This run uses the ASAP7 PDK with modified .lib files. The gates' delay, capacitance and power values were changed, so the results differ from those of the original ASAP7. The other PDK files (.lef, .gds, wire RC) are unchanged.

==> src/rtl/synapse_pkg.sv <==
// synapse_pkg: shared FSM states, accumulator sizing and the current clamp for synapse_mux_integrator.
package synapse_pkg;
  typedef enum logic [1:0] {LATCH, SCAN, PUBLISH} state_t;
  localparam int ACC_XTRA = 2;
  function automatic int clamp_cur(input int v, input int hi);
    return v < 0 ? 0 : (v > hi ? hi : v);
  endfunction
endpackage

==> src/rtl/syn_weight_rf.sv <==
// syn_weight_rf: per-channel signed weight register file, one sync write port and one async read port.
module syn_weight_rf #(
  parameter int N_CH = 8,
  parameter int W_W  = 6
) (
  input  logic                    clk,
  input  logic                    rst,
  input  logic                    wr_en,
  input  logic [$clog2(N_CH)-1:0] wr_addr,
  input  logic [W_W-1:0]          wr_data,
  input  logic [$clog2(N_CH)-1:0] rd_addr,
  output logic [W_W-1:0]          rd_data
);
  logic [W_W-1:0] mem [N_CH];
  always_ff @(posedge clk) begin
    if (rst) begin
      for (int i = 0; i < N_CH; i++) mem[i] <= '0;
    end else if (wr_en) begin
      mem[wr_addr] <= wr_data;
    end
  end
  assign rd_data = mem[rd_addr];
endmodule

==> src/rtl/synapse_mux_integrator.sv <==
// synapse_mux_integrator: scans spike channels, sums clamped signed weights, publishes current once per frame.
// Define SYN_LEAK_EN to seed each frame with the decayed previous current instead of zero.
module synapse_mux_integrator
  import synapse_pkg::*;
#(
  parameter int N_CH        = 8,
  parameter int W_W         = 6,
  parameter int CUR_W       = 8,
  parameter int DECAY_SHIFT = 1
) (
  input  logic                    clk,
  input  logic                    rst,
  input  logic [N_CH-1:0]         spike_in,
  input  logic                    weight_wr_en,
  input  logic [$clog2(N_CH)-1:0] weight_wr_addr,
  input  logic [W_W-1:0]          weight_wr_data,
  output logic [CUR_W-1:0]        current_out,
  output logic                    current_valid,
  output logic                    busy
);
  localparam int AW    = $clog2(N_CH);
  localparam int ACC_W = CUR_W + ACC_XTRA;
  state_t                    state, state_nx;
  logic [AW-1:0]             ch;
  logic [N_CH-1:0]           pending, spike_lat;
  logic signed [ACC_W-1:0]   acc, acc_nx, seed;
  logic signed [W_W-1:0]     w_rd;
  syn_weight_rf #(.N_CH(N_CH), .W_W(W_W)) u_rf (
    .clk     (clk),
    .rst     (rst),
    .wr_en   (weight_wr_en),
    .wr_addr (weight_wr_addr),
    .wr_data (weight_wr_data),
    .rd_addr (ch),
    .rd_data (w_rd)
  );
`ifdef SYN_LEAK_EN
  assign seed = ACC_W'({{ACC_XTRA{1'b0}}, current_out - (current_out >> DECAY_SHIFT)});
`else
  logic [31:0] unused_decay;
  assign unused_decay = 32'(DECAY_SHIFT);
  assign seed = '0;
`endif
  always_comb begin
    state_nx = state == LATCH ? SCAN :
               state == SCAN  ? (ch == AW'(N_CH - 1) ? PUBLISH : SCAN) : LATCH;
    acc_nx   = ACC_W'(clamp_cur(int'(acc) + int'(w_rd), (1 << CUR_W) - 1));
    busy     = state != LATCH;
  end
  always_ff @(posedge clk) begin
    if (rst) begin
      state         <= LATCH;
      ch            <= '0;
      pending       <= '0;
      spike_lat     <= '0;
      acc           <= '0;
      current_out   <= '0;
      current_valid <= 1'b0;
    end else begin
      state         <= state_nx;
      current_valid <= state == PUBLISH;
      // spikes seen during LATCH go straight into this frame, so pending only collects outside it
      pending       <= state == LATCH ? '0 : pending | spike_in;
      if (state == LATCH) begin
        spike_lat <= pending | spike_in;
        acc       <= seed;
        ch        <= '0;
      end
      if (state == SCAN) begin
        if (spike_lat[ch]) acc <= acc_nx;
        ch <= ch + AW'(1);
      end
      if (state == PUBLISH) current_out <= acc[CUR_W-1:0];
    end
  end
endmodule
==> config.mk <==
export PLATFORM = asap7
export DESIGN_NAME = synapse_mux_integrator
export DESIGN_NICKNAME = d
export VERILOG_FILES = /design/src/rtl/synapse_pkg.sv /design/src/rtl/syn_weight_rf.sv /design/src/rtl/synapse_mux_integrator.sv
export SDC_FILE = /design/constraint.sdc
export NUM_CORES = 1
export LEC_CHECK = 0
export ABC_AREA = 1
export BC_NLDM_LIB_FILES = /design/modified/asap7sc7p5t_AO_RVT_FF_nldm_211120.lib /design/modified/asap7sc7p5t_INVBUF_RVT_FF_nldm_220122.lib /design/modified/asap7sc7p5t_OA_RVT_FF_nldm_211120.lib /design/modified/asap7sc7p5t_SIMPLE_RVT_FF_nldm_211120.lib /design/modified/asap7sc7p5t_SEQ_RVT_FF_nldm_220123.lib
export BUFFER_PORTS_ARGS = -buffer_cell BUFx2_ASAP7_75t_R
export CAP_MARGIN = 20
export CORE_MARGIN = 1
export CORE_UTILIZATION = 37
export CORNER = BC
export CTS_BUF_LIST = BUFx16f_ASAP7_75t_R
export DETAILED_ROUTE_END_ITERATION = 6
export PLACE_DENSITY = 0.61
export SYNTH_ARGS = -nofsm -noshare
export SYNTH_HDL_FRONTEND = slang
export SYNTH_SLANG_ARGS = --single-unit
==> constraint.sdc <==
# times in ps, capacitances in fF
create_clock -name clk -period 520 [get_ports clk]
set_input_delay 52 -clock clk [delete_from_list [all_inputs] [get_ports clk]]
set_output_delay 52 -clock clk [all_outputs]
set_load 0.5 [all_outputs]
==> asap7_excerpts/config.mk <==
# From asap7/config.mk (excerpt)
# A value set with ?= is a default, which the design's own settings replace.
export DONT_USE_CELLS          = *x1p*_ASAP7* *xp*_ASAP7*
export DONT_USE_CELLS          += SDF* ICG*
export PLACE_DENSITY ?= 0.60
export MIN_ROUTING_LAYER       ?= M2
export MIN_CLK_ROUTING_LAYER   ?= M4
export MAX_ROUTING_LAYER       ?= M7
==> asap7_excerpts/tech.lef <==
# From asap7/lef/asap7_tech_1x_201209.lef (excerpt)
LAYER M1
  TYPE ROUTING ;
  DIRECTION VERTICAL ;
  PITCH 0.036 ;
  WIDTH 0.018 ;
END M1
LAYER M2
  TYPE ROUTING ;
  DIRECTION HORIZONTAL ;
  WIDTH 0.018 ;
  PITCH 0.045 0.036 ;
END M2
LAYER M3
  TYPE ROUTING ;
  DIRECTION VERTICAL ;
  PITCH 0.036 ;
  WIDTH 0.018 ;
END M3
LAYER M4
  TYPE ROUTING ;
  DIRECTION HORIZONTAL ;
  PITCH 0.048 ;
  WIDTH 0.024 ;
END M4
LAYER M5
  TYPE ROUTING ;
  DIRECTION VERTICAL ;
  PITCH 0.048 ;
  WIDTH 0.024 ;
END M5
LAYER M6
  TYPE ROUTING ;
  DIRECTION HORIZONTAL ;
  PITCH 0.064 ;
  WIDTH 0.032 ;
END M6
LAYER M7
  TYPE ROUTING ;
  DIRECTION VERTICAL ;
  PITCH 0.064 ;
  WIDTH 0.032 ;
  TYPE ROUTING ;
  DIRECTION VERTICAL ;
END M7
# From asap7/lef/asap7sc7p5t_28_R_1x_220121a.lef (excerpt)
SITE asap7sc7p5t
  CLASS CORE ;
  SIZE 0.054 BY 0.270 ;
END asap7sc7p5t
==> asap7_excerpts/setRC.tcl <==
# From asap7/setRC.tcl (excerpt)
# kohm/um and fF/um, for estimates until the routed wires are extracted.
set_layer_rc -layer M2 -resistance 4.62311E-02 -capacitance 1.84542E-01
set_layer_rc -layer M3 -resistance 3.63251E-02 -capacitance 1.53955E-01
set_layer_rc -layer M4 -resistance 2.03083E-02 -capacitance 1.89434E-01
set_layer_rc -layer M5 -resistance 1.93005E-02 -capacitance 1.71593E-01
set_layer_rc -layer M6 -resistance 1.18619E-02 -capacitance 1.76146E-01
set_layer_rc -layer M7 -resistance 1.25311E-02 -capacitance 1.47030E-01
set_wire_rc -signal -resistance 3.23151E-02 -capacitance 1.73323E-01
set_wire_rc -clock -resistance 5.13971E-02 -capacitance 1.44549E-01
==> asap7_excerpts/modified/cells.lib <==
/* Modified .lib (not the original ASAP7 values) */
/* Excerpt of the modified library that the flow read. It holds, for a selection of cell families,
   the type with the most total area after synthesis of the first run. It also covers part of the
   worst setup path after layout of the first run. Some of that path's arcs have their delay table,
   with only the index points near the path's slews and loads. Of an arc's conditions, only those
   that set its delay on the path are kept. The other tables are samples, cut to their first index
   points. Units and nominal conditions, the same in each file, are given once. Other cells,
   attributes and tables are omitted. */
/* /design/modified/asap7sc7p5t_AO_RVT_FF_nldm_211120.lib (modified) */
library (asap7sc7p5t_AO_RVT_FF_nldm_211120) {
  delay_model : table_lookup;
  capacitive_load_unit (1,ff);
  leakage_power_unit : "1pW";
  time_unit : "1ps";
  voltage_unit : "1V";
  input_threshold_pct_fall : 50;
  input_threshold_pct_rise : 50;
  nom_voltage : 0.77;
  output_threshold_pct_fall : 50;
  output_threshold_pct_rise : 50;
  slew_lower_threshold_pct_fall : 10;
  slew_lower_threshold_pct_rise : 10;
  slew_upper_threshold_pct_fall : 90;
  slew_upper_threshold_pct_rise : 90;
  lu_table_template (delay_template_7x7_x1) {
    variable_1 : input_net_transition;
    variable_2 : total_output_net_capacitance;
  }
  power_lut_template (power_template_7x7_x1) {
    variable_1 : input_transition_time;
    variable_2 : total_output_net_capacitance;
  }
  cell (AO21x1_ASAP7_75t_R) {
    area : 0.08748;
    pin (Y) {
      direction : output;
      function : "(A1 * A2) + (B)";
      timing () {
        related_pin : "A2";
        timing_sense : positive_unate;
        timing_type : combinational;
        cell_fall (delay_template_7x7_x1) {
          index_1 ("40, 80, 160, 320");
          index_2 ("0.72, 1.44, 2.88");
          values ( \
            "21.1703, 23.4258, 27.2584", \
            "26.5069, 28.8672, 32.8303", \
            "34.1768, 36.7735, 40.9373", \
            "45.7735, 48.6897, 53.2838" \
          );
        }
      }
    }
    pin (A1) {
      direction : input;
      capacitance : 0.675809;
      rise_capacitance : 0.675809;
      fall_capacitance : 0.666641;
    }
    pin (A2) {
      direction : input;
      capacitance : 0.691249;
      rise_capacitance : 0.691249;
      fall_capacitance : 0.691061;
    }
    pin (B) {
      direction : input;
      capacitance : 0.691565;
      rise_capacitance : 0.683232;
      fall_capacitance : 0.691565;
    }
  }
  cell (AO22x1_ASAP7_75t_R) {
    area : 0.13122;
    leakage_power () {
      value : 111.41;
    }
    pin (Y) {
      direction : output;
      function : "(A1 * A2) + (B1 * B2)";
      internal_power () {
        related_pin : "B2";
        when : "(!A1 * !A2 * B1)";
        rise_power (power_template_7x7_x1) {
          index_1 ("5, 10, 20");
          index_2 ("0.72, 1.44");
          values ( \
            "0.193756, 0.201678", \
            "0.187182, 0.194642", \
            "0.181358, 0.186347" \
          );
        }
      }
    }
    pin (A1) {
      direction : input;
      capacitance : 0.452482;
      rise_capacitance : 0.452482;
      fall_capacitance : 0.452227;
    }
    pin (A2) {
      direction : input;
      capacitance : 0.491691;
      rise_capacitance : 0.485655;
      fall_capacitance : 0.491691;
    }
    pin (B1) {
      direction : input;
      capacitance : 0.47904;
      rise_capacitance : 0.47904;
      fall_capacitance : 0.47338;
    }
    pin (B2) {
      direction : input;
      capacitance : 0.508081;
      rise_capacitance : 0.508081;
      fall_capacitance : 0.507452;
    }
  }
}
/* /design/modified/asap7sc7p5t_INVBUF_RVT_FF_nldm_220122.lib (modified) */
library (asap7sc7p5t_INVBUF_RVT_FF_nldm_211120) {
  lu_table_template (delay_template_7x7_x1) {
    variable_1 : input_net_transition;
    variable_2 : total_output_net_capacitance;
  }
  cell (BUFx12f_ASAP7_75t_R) {
    area : 0.26244;
    leakage_power () {
      value : 652.325;
    }
    pin (Y) {
      direction : output;
      function : "A";
    }
    pin (A) {
      direction : input;
      capacitance : 3.74652;
      rise_capacitance : 3.74652;
      fall_capacitance : 3.73955;
    }
  }
  cell (BUFx3_ASAP7_75t_R) {
    area : 0.08748;
    pin (Y) {
      direction : output;
      function : "A";
      timing () {
        related_pin : "A";
        timing_sense : positive_unate;
        timing_type : combinational;
        cell_fall (delay_template_7x7_x1) {
          index_1 ("5, 10, 20");
          index_2 ("46.08, 92.16");
          values ( \
            "49.721, 86.4915", \
            "51.4019, 88.1669", \
            "54.5663, 91.3461" \
          );
        }
      }
    }
    pin (A) {
      direction : input;
      capacitance : 0.998659;
      rise_capacitance : 0.998447;
      fall_capacitance : 0.998659;
    }
  }
  cell (INVx1_ASAP7_75t_R) {
    area : 0.04374;
    leakage_power () {
      value : 34.5732;
    }
    pin (Y) {
      direction : output;
      function : "!A";
      timing () {
        related_pin : "A";
        timing_sense : negative_unate;
        timing_type : combinational;
        cell_rise (delay_template_7x7_x1) {
          index_1 ("5, 10");
          index_2 ("0.72, 1.44, 2.88");
          values ( \
            "3.1918, 4.40543, 6.78193", \
            "4.1001, 5.43889, 7.80468" \
          );
        }
      }
    }
    pin (A) {
      direction : input;
      capacitance : 0.74525;
      rise_capacitance : 0.745209;
      fall_capacitance : 0.74525;
    }
  }
}
/* /design/modified/asap7sc7p5t_OA_RVT_FF_nldm_211120.lib (modified) */
library (asap7sc7p5t_OA_RVT_FF_nldm_211120) {
  lu_table_template (delay_template_7x7_x1) {
    variable_1 : input_net_transition;
    variable_2 : total_output_net_capacitance;
  }
  power_lut_template (power_template_7x7_x1) {
    variable_1 : input_transition_time;
    variable_2 : total_output_net_capacitance;
  }
  cell (OAI21x1_ASAP7_75t_R) {
    area : 0.11664;
    leakage_power () {
      value : 193.222;
    }
    pin (Y) {
      direction : output;
      function : "(!A1 * !A2) + (!B)";
      timing () {
        related_pin : "A2";
        timing_sense : negative_unate;
        timing_type : combinational;
        cell_rise (delay_template_7x7_x1) {
          index_1 ("5, 10, 20");
          index_2 ("0.72, 1.44, 2.88, 5.76");
          values ( \
            "5.64064, 7.0303, 9.76363, 15.1892", \
            "6.50974, 7.91911, 10.6646, 16.098", \
            "7.8605, 9.47037, 12.4385, 17.8986" \
          );
        }
      }
      internal_power () {
        related_pin : "B";
        when : "(!A1 * A2)";
        rise_power (power_template_7x7_x1) {
          index_1 ("5, 10, 20");
          index_2 ("0.72, 1.44, 2.88");
          values ( \
            "0.358665, 0.3656, 0.375246", \
            "0.350356, 0.354541, 0.363383", \
            "0.350455, 0.353631, 0.35694" \
          );
        }
      }
    }
    pin (A1) {
      direction : input;
      capacitance : 1.44988;
      rise_capacitance : 1.44988;
      fall_capacitance : 1.43316;
    }
    pin (A2) {
      direction : input;
      capacitance : 1.26234;
      rise_capacitance : 1.2608;
      fall_capacitance : 1.26234;
    }
    pin (B) {
      direction : input;
      capacitance : 1.6133;
      rise_capacitance : 1.61258;
      fall_capacitance : 1.6133;
    }
  }
}
/* /design/modified/asap7sc7p5t_SIMPLE_RVT_FF_nldm_211120.lib (modified) */
library (asap7sc7p5t_SIMPLE_RVT_FF_nldm_250407) {
  lu_table_template (delay_template_7x7) {
    variable_1 : input_net_transition;
    variable_2 : total_output_net_capacitance;
  }
  cell (AND2x2_ASAP7_75t_R) {
    area : 0.08748;
    pin (Y) {
      direction : output;
      function : "(A * B)";
      timing () {
        related_pin : "A";
        timing_sense : positive_unate;
        timing_type : combinational;
        cell_rise (delay_template_7x7) {
          index_1 ("10, 20, 40");
          index_2 ("1.44, 2.88");
          values ( \
            "9.53936, 11.0691", \
            "10.6046, 12.1425", \
            "12.1367, 13.7049" \
          );
        }
      }
    }
    pin (A) {
      direction : input;
      capacitance : 0.74084;
      rise_capacitance : 0.74084;
      fall_capacitance : 0.726049;
    }
    pin (B) {
      direction : input;
      capacitance : 0.755884;
      rise_capacitance : 0.754742;
      fall_capacitance : 0.755884;
    }
  }
  cell (AND3x1_ASAP7_75t_R) {
    area : 0.08748;
    cell_leakage_power : 96.0786;
    leakage_power () {
      value : 96.0786;
    }
    pin (Y) {
      direction : output;
      function : "(A * B * C)";
    }
    pin (A) {
      direction : input;
      capacitance : 0.855852;
      rise_capacitance : 0.854673;
      fall_capacitance : 0.855852;
    }
    pin (B) {
      direction : input;
      capacitance : 0.802306;
      rise_capacitance : 0.802306;
      fall_capacitance : 0.787672;
    }
    pin (C) {
      direction : input;
      capacitance : 0.845496;
      rise_capacitance : 0.845496;
      fall_capacitance : 0.829856;
    }
  }
  cell (FAx1_ASAP7_75t_R) {
    area : 0.20412;
    cell_leakage_power : 162.882;
    leakage_power () {
      value : 162.882;
    }
    pin (CON) {
      direction : output;
      function : "(!A * !B) + (!A * !CI) + (!B * !CI)";
    }
    pin (SN) {
      direction : output;
      function : "(A * B * !CI) + (A * !B * CI) + (!A * B * CI) + (!A * !B * !CI)";
      timing () {
        related_pin : "CI";
        timing_sense : positive_unate;
        timing_type : combinational;
        when : "(!A * B)";
        cell_fall (delay_template_7x7) {
          index_1 ("5, 10");
          index_2 ("2.88, 5.76");
          values ( \
            "55.0041, 91.768", \
            "56.5498, 93.4093" \
          );
        }
      }
    }
    pin (A) {
      direction : input;
      capacitance : 2.08415;
      rise_capacitance : 2.08415;
      fall_capacitance : 2.08223;
    }
    pin (B) {
      direction : input;
      capacitance : 2.28682;
      rise_capacitance : 2.28348;
      fall_capacitance : 2.28682;
    }
    pin (CI) {
      direction : input;
      capacitance : 1.68432;
      rise_capacitance : 1.68202;
      fall_capacitance : 1.68432;
    }
  }
  cell (NAND2x1_ASAP7_75t_R) {
    area : 0.08748;
    cell_leakage_power : 91.2785;
    leakage_power () {
      value : 91.2785;
    }
    pin (Y) {
      direction : output;
      function : "(!A) + (!B)";
      timing () {
        related_pin : "A";
        timing_sense : negative_unate;
        timing_type : combinational;
        cell_rise (delay_template_7x7) {
          index_1 ("5, 10");
          index_2 ("0.72, 1.44");
          values ( \
            "6.66925, 8.39119", \
            "8.07882, 9.81105" \
          );
        }
      }
    }
    pin (A) {
      direction : input;
      capacitance : 1.61847;
      rise_capacitance : 1.61847;
      fall_capacitance : 1.56797;
    }
    pin (B) {
      direction : input;
      capacitance : 1.62082;
      rise_capacitance : 1.61841;
      fall_capacitance : 1.62082;
    }
  }
  cell (NOR2x1_ASAP7_75t_R) {
    area : 0.08748;
    cell_leakage_power : 87.6172;
    leakage_power () {
      value : 87.6172;
    }
    pin (Y) {
      direction : output;
      function : "(!A * !B)";
      timing () {
        related_pin : "B";
        timing_sense : negative_unate;
        timing_type : combinational;
        cell_rise (delay_template_7x7) {
          index_1 ("5, 10");
          index_2 ("2.88, 5.76");
          values ( \
            "7.38366, 12.0637", \
            "8.34479, 13.0423" \
          );
        }
      }
    }
    pin (A) {
      direction : input;
      capacitance : 1.547;
      rise_capacitance : 1.4949;
      fall_capacitance : 1.547;
    }
    pin (B) {
      direction : input;
      capacitance : 1.56795;
      rise_capacitance : 1.56795;
      fall_capacitance : 1.56517;
    }
  }
  cell (OR3x1_ASAP7_75t_R) {
    area : 0.08748;
    pin (Y) {
      direction : output;
      function : "(A) + (B) + (C)";
      timing () {
        related_pin : "A";
        timing_sense : positive_unate;
        timing_type : combinational;
        cell_fall (delay_template_7x7) {
          index_1 ("20, 40");
          index_2 ("0.72, 1.44");
          values ( \
            "16.78, 18.7201", \
            "20.1652, 22.1711" \
          );
        }
      }
    }
    pin (A) {
      direction : input;
      capacitance : 0.68638;
      rise_capacitance : 0.68638;
      fall_capacitance : 0.68509;
    }
    pin (B) {
      direction : input;
      capacitance : 0.643846;
      rise_capacitance : 0.631533;
      fall_capacitance : 0.643846;
    }
    pin (C) {
      direction : input;
      capacitance : 0.678581;
      rise_capacitance : 0.664821;
      fall_capacitance : 0.678581;
    }
  }
  cell (OR4x1_ASAP7_75t_R) {
    area : 0.10206;
    cell_leakage_power : 128.385;
    leakage_power () {
      value : 128.385;
    }
    pin (Y) {
      direction : output;
      function : "(A) + (B) + (C) + (D)";
    }
    pin (A) {
      direction : input;
      capacitance : 0.689777;
      rise_capacitance : 0.689777;
      fall_capacitance : 0.688149;
    }
    pin (B) {
      direction : input;
      capacitance : 0.644327;
      rise_capacitance : 0.632251;
      fall_capacitance : 0.644327;
    }
    pin (C) {
      direction : input;
      capacitance : 0.642951;
      rise_capacitance : 0.629649;
      fall_capacitance : 0.642951;
    }
    pin (D) {
      direction : input;
      capacitance : 0.661965;
      rise_capacitance : 0.647504;
      fall_capacitance : 0.661965;
    }
  }
  cell (XOR2x2_ASAP7_75t_R) {
    area : 0.16038;
    cell_leakage_power : 266.547;
    leakage_power () {
      value : 266.547;
    }
    pin (Y) {
      direction : output;
      function : "(A * !B) + (!A * B)";
      timing () {
        related_pin : "A";
        timing_sense : non_unate;
        timing_type : combinational;
        cell_rise (delay_template_7x7) {
          index_1 ("5, 10, 20");
          index_2 ("1.44, 2.88");
          values ( \
            "16.4296, 18.2684", \
            "17.4733, 19.315", \
            "19.2883, 21.1315" \
          );
        }
      }
    }
    pin (A) {
      direction : input;
      capacitance : 1.49374;
      rise_capacitance : 1.37808;
      fall_capacitance : 1.49374;
    }
    pin (B) {
      direction : input;
      capacitance : 1.62261;
      rise_capacitance : 1.62261;
      fall_capacitance : 1.6128;
    }
  }
}
/* /design/modified/asap7sc7p5t_SEQ_RVT_FF_nldm_220123.lib (modified) */
library (asap7sc7p5t_SEQ_RVT_FF_nldm_220123) {
  lu_table_template (delay_template_7x7) {
    variable_1 : input_net_transition;
    variable_2 : total_output_net_capacitance;
  }
  power_lut_template (passive_power_template_7x1) {
    variable_1 : input_transition_time;
  }
  cell (DFFHQNx1_ASAP7_75t_R) {
    area : 0.2916;
    leakage_power () {
      value : 203.442;
    }
    pin (QN) {
      direction : output;
      function : "IQN";
      timing () {
        related_pin : "CLK";
        timing_sense : non_unate;
        timing_type : rising_edge;
        cell_fall (delay_template_7x7) {
          index_1 ("5, 10");
          index_2 ("0.72, 1.44");
          values ( \
            "28.3545, 31.4943", \
            "29.6965, 32.839" \
          );
        }
      }
    }
    pin (CLK) {
      direction : input;
      capacitance : 0.54289;
      rise_capacitance : 0.538147;
      fall_capacitance : 0.54289;
      internal_power () {
        when : "(!D * !QN)";
        fall_power (passive_power_template_7x1) {
          index_1 ("5, 10");
          values ( \
            "0.678842, 0.673363" \
          );
        }
      }
    }
    pin (D) {
      direction : input;
      capacitance : 0.646204;
      rise_capacitance : 0.646204;
      fall_capacitance : 0.644026;
    }
    ff (IQN,IQNN) {
      clocked_on : "CLK";
      next_state : "!D";
    }
  }
}
The following results are with the modified .lib, not the original.
# Word-level counts from Yosys, hierarchy flattened
# Memory sizes are Yosys's and may differ from the RTL's. A register that Yosys moved wholly into a read port is not among the register bits.
# Cells that the tools add are included.
op_classes:
  order_cmp: 3
  bitwise: 2
  div: 0
  reduce_logical: 6
  shift: 0
  n_addsub: 2
  mul: 0
  mux: 22
  n_eq_ne: 3
ops:
  columns: ["cell", "count"]
  rows:
  - ["$mux 10", 5]
  - ["$mux 3", 5]
  - ["$add 10x6->11", 1]
  - ["$gt 11x9->1 const B", 1]
  - ["$lt 11x1->1 const B", 1]
  - ["$mux 1", 9]
  - ["$or 8x8->8", 1]
  - ["$mux 6", 1]
  - ["$reduce_or 6->1", 1]
  - ["$lt 3x4->1 const B", 1]
  - ["$reduce_bool 2->1", 2]
  - ["$add 3x1->3 const B", 1]
  - ["$bmux 1 s3", 1]
  - ["$eq 3x3->1 const B", 1]
  - ["$reduce_or 3->1", 1]
  - ["$eq 2x1->1 const B", 1]
  - ["$eq 2x2->1 const B", 1]
  - ["$logic_not 2->1", 1]
  - ["$mux 2", 1]
  - ["$reduce_or 2->1", 1]
  - ["$not 1->1", 1]
totals:
  wordCells: 47
  reg_bits: 40
  ram_bits: 48
  memories: 1
  output_inout_bits: 10
  latch_bits: 0
  inputBits: 20
  rom_bits: 0
memory_table:
  columns: ["memory", "words", "width", "rd", "rd_ports_with_merged_regs", "wr", "line_no", "text"]
  rows:
  - ["u_rf.mem", 8, 6, 1, 1, 8, "syn_weight_rf.sv:14", "logic [W_W-1:0] mem [N_CH];"]

# Longest topological paths before layout
# Gate-level depths: netlist of the first run.
logic_depth:
  depth_word: 6
  ltp_mapped: 17
  ltp_nobuf: 15

# Modules after synthesis
# Synthesis of the first run repeated with hierarchy kept, for this count alone.
unflattened:
  cells_unflattened: 603
  area_unflattened_um2: 71.719
by_module_without_submodules:
  columns: ["module", "seq_area_each_um2", "area_each_um2", "cells_each", "instances"]
  rows:
  - ["syn_weight_rf", 13.997, 40.678, 343, 1]
  - ["synapse_mux_integrator", 11.664, 31.041, 260, 1]

# Worst setup path after synthesis of the first run
# Ideal clock, no wire load.
synth_timing:
  path_kind: "reg2reg"
  startpoint: "reg with a tool-made name"
  endpoint: "reg acc[0]"
  arrival_ps: 297.5
  required_time_ps: 511.7
  slack_ps: 214.1
  path_stages_with_launch: 17
  synth_period_minus_slack_ps: 305.9
  cell_sequence: "DFFHQNx1 > BUFx12f > BUFx8 > AO21x1 > OAI21x1 > NOR2x1 > NOR2x1 > AND2x2 > NOR2x1 > OAI21x1 > AOI21x1 > OR3x1 > OA211x2 > FAx1 > OAI21x1 > AND2x2 > OAI21x1"
synth_rtl:
  columns: ["element", "line_no", "text"]
  rows:
  - ["end signal, assigned", "synapse_mux_integrator.sv:70", "if (spike_lat[ch]) acc <= acc_nx;"]
  - ["end, declared", "synapse_mux_integrator.sv:26", "logic signed [ACC_W-1:0] acc, acc_nx, seed;"]

# Use of the excerpt's cells after synthesis of the first run
synth_cells_by_type:
  columns: ["cell_type", "count", "area_um2"]
  rows:
  - ["DFFHQNx1", 91, 26.536]
  - ["AO22x1", 49, 6.430]
  - ["OAI21x1", 49, 5.715]
  - ["INVx1", 122, 5.336]
  - ["NOR2x1", 53, 4.636]
  - ["AND3x1", 34, 2.974]
  - ["AND2x2", 18, 1.575]
  - ["BUFx12f", 5, 1.312]
  - ["XOR2x2", 8, 1.283]
  - ["AO21x1", 14, 1.225]
  - ["OR4x1", 9, 0.919]
  - ["FAx1", 2, 0.408]
  - ["NAND2x1", 4, 0.350]
  - ["OR3x1", 1, 0.087]
  - ["other types (13)", 74, 8.223]
  - ["total", 533, 67.010]

# Slew, load and delay along the final worst setup path of the first run
# With extracted wires. A load is pins plus wire; the timer also models wire resistance, so a delay can differ from the table's value at that load.
layout_launch:
  path_kind: "reg2reg"
  launch_clk_at_ps: 43.1
layout_arcs:
  columns: ["cell_type", "pins", "edges", "input_wire_delay_ps", "input_transition_ps", "output_load_fF", "cell_delay_ps", "t_out_ps"]
  rows:
  - ["DFFHQNx1", "CLK->QN", "rise->fall", 0.0, 9.9, 1.11, 31.3, 74.4]
  - ["BUFx3", "A->Y", "fall->fall", 0.1, 13.4, 53.40, 50.2, 124.7]
  - ["AO21x1", "A2->Y", "fall->fall", 17.4, 116.6, 1.32, 32.0, 174.1]
  - ["OAI21x1", "A2->Y", "fall->rise", 0.1, 12.2, 1.62, 8.6, 182.8]
  - ["NOR2x1", "B->Y", "rise->fall", 0.1, 13.1, 1.78, 6.7, 189.6]
  - ["NOR2x1", "B->Y", "fall->rise", 0.2, 8.5, 4.64, 10.6, 200.4]
  - ["AND2x2", "A->Y", "rise->rise", 0.4, 19.8, 1.61, 10.7, 211.6]
  - ["NOR2x1", "B->Y", "rise->fall", 0.1, 5.7, 1.30, 4.6, 216.3]
  - ["OAI21x1", "A2->Y", "fall->rise", 0.1, 7.0, 2.97, 10.2, 226.6]
  - ["AOI21x1", "A2->Y", "rise->fall", 0.3, 17.1, 4.00, 14.9, 241.7]
  - ["OR3x1", "A->Y", "fall->fall", 0.4, 23.4, 0.57, 16.9, 259.1]
  - ["OA211x2", "B->Y", "fall->fall", 0.0, 6.0, 1.78, 19.6, 278.7]
  - ["FAx1", "CI->SN", "fall->fall", 0.1, 8.9, 3.11, 58.6, 337.4]
  - ["OAI21x1", "A1->Y", "fall->rise", 0.3, 66.5, 5.75, 28.1, 365.8]
  - ["AND2x2", "A->Y", "rise->rise", 0.3, 37.2, 1.32, 11.8, 377.9]
  - ["OAI21x1", "A2->Y", "rise->fall", 0.1, 5.3, 0.77, 4.7, 382.7]
layout_path_end:
  arrival_ps: 382.7
  required_time_ps: 558.0
  slack_ps: 175.3

The following results are with the modified .lib, not the original.
==> results.toml, run 1 <==
[layout]
layout-drive-gt1-share_pct = 21.89
layout.nets = 581
design_area_sq_um = 73.05
diodes = 0
final_cells = 660
layout-area-overhead-vs-synth_pct = 9.007

[placement]
dp_cells = 646
placed_cell_area_sq_um = 69.78
numPortBuffers = 29
hpwlAfterDp_um = 876.7
gp_congestion = 0.5435
post-place-ws_ps = 181.7

[die]
die-height_um = 15.46
die-area_sq_um = 238.9
core_sq_um = 177.2
io_pins = 30
rows = 49
initial_core_util_pct = 37.82
die_w_um = 15.46

[yosys]
synth_common_cells = "INVx1, DFFHQNx1, NOR2x1, AO22x1, OAI21x1"
yosysTopAreaCell = "DFFHQNx1"
synth.area.top_cells = "DFFHQNx1, AO22x1, OAI21x1"
syn_inst = 533
synth.ff_latch_count = 91
synth.cell_area_sq_um = 67.01
ys_seq_area_share_pct = 39.60
synth-async-reset-ratio_pct = 0
synth_most_common_cell = "INVx1"
ys.flop_type = "DFFHQNx1"
syn_area_per_cell_sq_um = 0.1257
syn_nets = 555
ys_types = 27
synth_top_area_share_pct = 39.60
ys.warnings.count = 1

[critical_path]
critPathLaunchType = "flop"
crit_arrival_ps = 383
endpoint_kind = "flop"
critPathKind = "flop to flop"
crit_fanout = 37
worstPathRequired_ps = 558

[route]
viasPerCell = 6.547
drt_iter0_drc = 99
num_vias = 4321
wl_per_cell_um = 1.824
dr.pass1.iters = 3
ant_nets = 0
wl_um = 1204
drc = 0

[sta]
fmax_mhz = 2901
setup_violations = 0
grt_setup_unrepaired = "false"
worstMarginPinSlew_ps = 134.0
setup_ws_ps = 175.3
slew_violations = 0
finalSetupTns_ps = 0
finalCritPeriodShare_pct = 66.29
min_period_ps = 344.7
max-slew-margin-rel_pct = 58.12
hold_viol = 0
clock_skew_ps = 4.919

[pwr]
leakage_nw = 70.09
ir_drop_v = 0.002880
power_density_nw_per_um2 = 9547

[cts]
cts_root_buf = "BUFx16f"
cts_hold_buf = 0
cts_buffer_depth = 2
cts_resized = 0
clock-sinks = 91
htreeDepth = 3
clk_pin_slew_ps = 10
cts_buffers = 9
clk_latency_ps = 45
post-cts-setup-buffer-count = 0
cts_tree = "built"

[run_status]
status = "completed"

[grt]
grt_max_degree = 38
grt_usage_pct = 6.401
grt_pass1_vias = 4050
grt_overflow = 0
grt_pass1_wl_um = 1959

[run]
max-cap-violations = 0

[worst_hold_path]
hold_class = "primary input to flop"
[final timing paths]
check | startpoint | endpoint | slack, ps | cells past startpoint
setup / recovery | flop | acc[5] | 175 | 15
hold / removal | spike_in[6] | pending[6] | 21 | 2
setup reg to reg | flop | acc[5] | 175 | 15
hold reg to reg | acc[9] | acc[9] | 35 | 2
[area by class of cell]
type / instances / area [sq um]
inverter: 126 / 5.701
tap: 98 / 2.858
clock inverter: 5 / 0.3791
clock buffer: 9 / 2.887
fill: 878 / 104.1
multi-input combinational: 301 / 32.48
sequential: 91 / 26.54
timing repair buffer: 30 / 2.202
[cell usage in the layout, fill, tap and decap left out, drive strengths merged, types with 2 or more instances in the layout]
| cell type | count |
|---|---|
| BUF | 39 |
| DFFHQN | 91 |
| XNOR2 | 4 |
| AND3 | 34 |
| NAND2 | 6 |
| OA21 | 26 |
| AND2 | 20 |
| AO21 | 14 |
| FA | 2 |
| OA211 | 14 |
| OR4 | 9 |
| AO22 | 49 |
| INV | 131 |
| AOI21 | 11 |
| OAI21 | 49 |
| XOR2 | 8 |
| NOR2 | 53 |
[power breakdown]
group,internal (mW),switching (mW)
Clock,0.207,0.123
Sequential,0.257,0.00706
Combinational,0.0435,0.0605
[per-stage QoR]
| step | hold WS, ps | total power, mW | util [%] |
|---|---|---|---|
| global placement | 34.72 | 0.3742 | 39.38 |
| detailed placement | 34.57 | 0.3746 | 39.38 |
| CTS | 18.45 | 0.7011 | 41.23 |
| floorplan | 33.41 | 0.3679 | - |
| finish | 21.48 | 0.6974 | 41.23 |
| global route | 19.77 | 0.7137 | 41.23 |
[routing by layer]
layer | share of wire, % | wire, um | track usage, %
M4 | 6.6 | 79 | 1.451
M2 | 44 | 529 | 15.51
M6 | 0 | 0 | 0
M7 | 0 | 0 | 0
M3 | 46 | 557 | 11.90
M5 | 3.2 | 38 | 2.508
[state kept, by name (all words and copies together), names as in the netlist, named ones only]
register,cells
current_valid,1
state,2
pending,8
acc,10
spike_lat,8
current_out,8
ch,3
u_rf.mem,48
[worst max-delay path, stage by stage (launching register included)]
cell and delay (ps):
DFFHQNx1 31, BUFx3 50, AO21x1 32, OAI21x1 9
NOR2x1 7, NOR2x1 11, AND2x2 11, NOR2x1 5
OAI21x1 10, AOI21x1 15, OR3x1 17, OA211x2 20
FAx1 59, OAI21x1 28, AND2x2 12, OAI21x1 5
[logic make-up after synthesis]
family / Yosys count / share of synthesized area (%)
and+or+nand+nor: 124 / 16.73
buffers and inverters: 141 / 11.92
DFF: 91 / 39.60
AOI/OAI and AO/OA: 163 / 28.26
xor gates and xnor gates: 12 / 2.872
adders and majority gates: 2 / 0.6092
Power figures use the tool's default switching activity.
==> run 2: changes to the inputs <==
--- a/config.mk
+++ b/config.mk
@@ -5,7 +5,7 @@
 export SDC_FILE = /design/constraint.sdc
 export NUM_CORES = 1
 export LEC_CHECK = 0
-export ABC_AREA = 1
+export ABC_AREA = 0
 export BC_NLDM_LIB_FILES = /design/modified/asap7sc7p5t_AO_RVT_FF_nldm_211120.lib /design/modified/asap7sc7p5t_INVBUF_RVT_FF_nldm_220122.lib /design/modified/asap7sc7p5t_OA_RVT_FF_nldm_211120.lib /design/modified/asap7sc7p5t_SIMPLE_RVT_FF_nldm_211120.lib /design/modified/asap7sc7p5t_SEQ_RVT_FF_nldm_220123.lib
 export BUFFER_PORTS_ARGS = -buffer_cell BUFx2_ASAP7_75t_R
 export CAP_MARGIN = 20
==> constraint.sdc (replaced) <==
# times in ps, capacitances in fF
create_clock -name clk -period 350 [get_ports clk]
set_input_delay 35 -clock clk [delete_from_list [all_inputs] [get_ports clk]]
set_output_delay 35 -clock clk [all_outputs]
set_load 0.5 [all_outputs]
The following results are with the modified .lib, not the original.
==> run 2 against run 1 <==
The run now ends with setup timing unresolved. Via count rose by 5.0%. Synthesized cell count grew 0.75%. First-iteration DRC count rose by 25%. Cell count rose by 1.7%. Global-route usage is 0.22 points higher. Die area rose by 0.53%. Clock power is 69% higher. Clock-buffer cell count up 2. Routed wire length rose by 5.4%. Sequential share of layout area down 1.2 points. Synthesized area is 0.61% higher.
==> results.toml, run 2 <==
[pwr]
clock_power_share_pct = 50.7
internal_power_mw = 0.8267
swShare_pct = 24.98
power_density_nw_per_um2 = 14580
power_frac_seq_pct = 35.9
leakage_nw = 78.67
switchingPower_mw = 0.2753
ir_drop_v = 0.005163
p_comb_share_pct = 13.4

[yosys]
syn_inst = 537
syn_nets = 559
synth.ff_latch_count = 91
ys_types = 37
yosysTopAreaCell = "DFFHQNx1"
synth_top_area_share_pct = 39.36
syn_area_per_cell_sq_um = 0.1255
synth.cell_area_sq_um = 67.42
synth.area.top_cells = "DFFHQNx1, OR3x1, AO21x1"
synth_common_cells = "INVx1, DFFHQNx1, OR3x1, AO21x1, OA211x2"
synth-async-reset-ratio_pct = 0
synth_most_common_cell = "INVx1"
ys.flop_type = "DFFHQNx1"
ys.warnings.count = 1
ys_seq_area_share_pct = 39.36

[route]
drc = 0
drt_iter0_drc = 124
wl_m4_um = 81
ant_nets = 0
viasPerCell = 6.759
dr.pass1.iters = 4
wl_um = 1269
num_vias = 4535
wl_m2_um = 569
wl_per_cell_um = 1.891
wl_m3_um = 599

[layout]
final_cells = 671
post-route-util_pct = 42.49
layout.nets = 591
final_common_cell = "INVx1"
top_register = "u_rf.mem"
layout-area-overhead-vs-synth_pct = 12.11
fillers = 853
layout_common_cells = "INVx1, DFFHQNx1, OR3x1"
layout-drive-gt1-share_pct = 32.64
largest_register_ffs = 48
reg_top3 = "u_rf.mem (48), acc (10)"
diodes = 0
design_area_sq_um = 75.58

[placement]
hpwlAfterDp_um = 902.9
numPortBuffers = 29
placed_cell_area_sq_um = 71.06
gp_congestion = 0.5315
dp_cells = 650

[cts]
clk_latency_ps = 46
htreeDepth = 3
cts_tree = "built"
clk_pin_slew_ps = 12
cts_hold_buf = 0
cts_buffers = 9
cts_buffer_depth = 2
clock-sinks = 91
cts_root_buf = "BUFx16f"

[die]
initial_core_util_pct = 37.90
die_w_um = 15.50
die-height_um = 15.50
core_sq_um = 177.9
die-area_sq_um = 240.2
io_pins = 30
rows = 49

[critical_path]
crit_fanout = 8
critPathKind = "flop to flop"
ff2ff_path_depth = 14
critPathLaunchType = "flop"
crit_arrival_ps = 389
worstPathRequired_ps = 389
endpoint_kind = "flop"

[grt]
grt_usage_pct = 6.619
grt_pass1_vias = 4294
grt_overflow = 0
grt_pass1_wl_um = 2090
grt_max_degree = 52

[sta]
setup_violations = 1
grt_setup_unrepaired = "true"
worstMarginPinSlew_ps = 144.3
max-slew-margin-rel_pct = 54.90
setup_ws_ps = -0.1192
clock_skew_ps = 5.341
slew_violations = 0
min_period_ps = 350.1
hold_viol = 0
finalCritPeriodShare_pct = 100.0
fmax_mhz = 2856

[run_status]
status = "complete, but fails checks"
violations = "setup timing"

[worst_hold_path]
worstHoldPathCells = 2
hold_class = "primary input to flop"

[run]
max-cap-violations = 0
run 2: cell types whose count changed after synthesis, sizes merged, moves of 16 or more:
cell / before / now
AO21: 14 / 50
NAND2: 6 / 23
OR3: 1 / 60
OAI21: 49 / 24
AO22: 49 / 4
NOR2: 53 / 3
OA211: 14 / 33
INV: 126 / 93
AND3: 34 / 18
run 2: stage by stage:
stage	setup TNS, ps	hold slack, ps	setup WS, ps	power, mW
3_5_place_dp	-21.06	33.72	-5.906	0.5491
5_1_grt	-41.15	2.625	-8.351	1.126
3_3_place_gp	0	33.42	0.7252	0.5478
4_1_cts	0	3.052	0.1061	1.107
6_report	-0.1192	3.251	-0.1192	1.102
2_1_floorplan	-104.0	31.78	-17.19	0.5289
run 2: layout make-up:
class                      count  area [sq um]  share of cell area (%)
tap                           98         2.858                   3.781
clock buffer                  11         3.528                   4.668
inverter                      93         4.097                   5.421
sequential                    91         26.55                   35.13
timing repair buffer          49         4.141                   5.478
clock inverter                 4        0.2770                  0.3665
multi-input combinational    325         34.13                   45.16
run 2: kinds of logic (layout without fill, tap and decap cells):
| group | Yosys count | in the layout | share of synthesized area, % |
|---|---|---|---|
| compound gates | 169 | 169 | 28.29 |
| fa+ha+maj | 5 | 5 | 1.189 |
| xor+xnor | 9 | 9 | 2.141 |
| simple gates | 142 | 142 | 18.99 |
| buf+inv | 121 | 157 | 10.03 |
| flops | 91 | 91 | 39.36 |
run 2: power by group through the flow:
stage                     clock (mW)  sequential, mW  combinational [mW]
after floorplan                    0           0.403               0.126
after global placement             0           0.406               0.142
after detailed placement           0           0.406               0.143
after CTS                      0.563           0.396               0.147
after global routing           0.576           0.396               0.154
final                          0.559           0.396               0.147
run 2: repair_timing:
action                                  in CTS  in global routing
cloned                                       1                  1
pin swaps                                    3                  3
endpoints found under the setup margin       6                  7
resized for setup                            5                  0
setup buffers                                4                  0
run 2: worst paths after layout:
check        slack, ps          to        start
max               -0.1      acc[6]         flop
min                  3  pending[5]  spike_in[5]
max reg2reg       -0.1      acc[6]         flop
min reg2reg         35      acc[9]       acc[9]
run 2: worst max-delay path, cell delays in order, from the launching register on:
cell and delay [ps]:
DFFHQNx2 48, BUFx6f 20, AND2x2 9, AO211x2 14, OA211x2 19, OR3x1 17
MAJx2 23, OA221x2 18, OR2x2 13, OR4x1 20, AO22x2 20, FAx1 41
OR4x2 34, AO32x1 23, AO32x1 22
run 2: metal layers:
| layer | vias up | GRT usage (%) | part of all wire [%] |
|---|---|---|---|
| M7 | - | 0 | 0 |
| M6 | 0 | 0 | 0 |
| M5 | 0 | 1.484 | 1.5 |
| M4 | 20 | 2.094 | 6.4 |
| M3 | 147 | 12.57 | 47 |
| M2 | 2469 | 16.11 | 45 |
| M1 | 1899 | - | - |
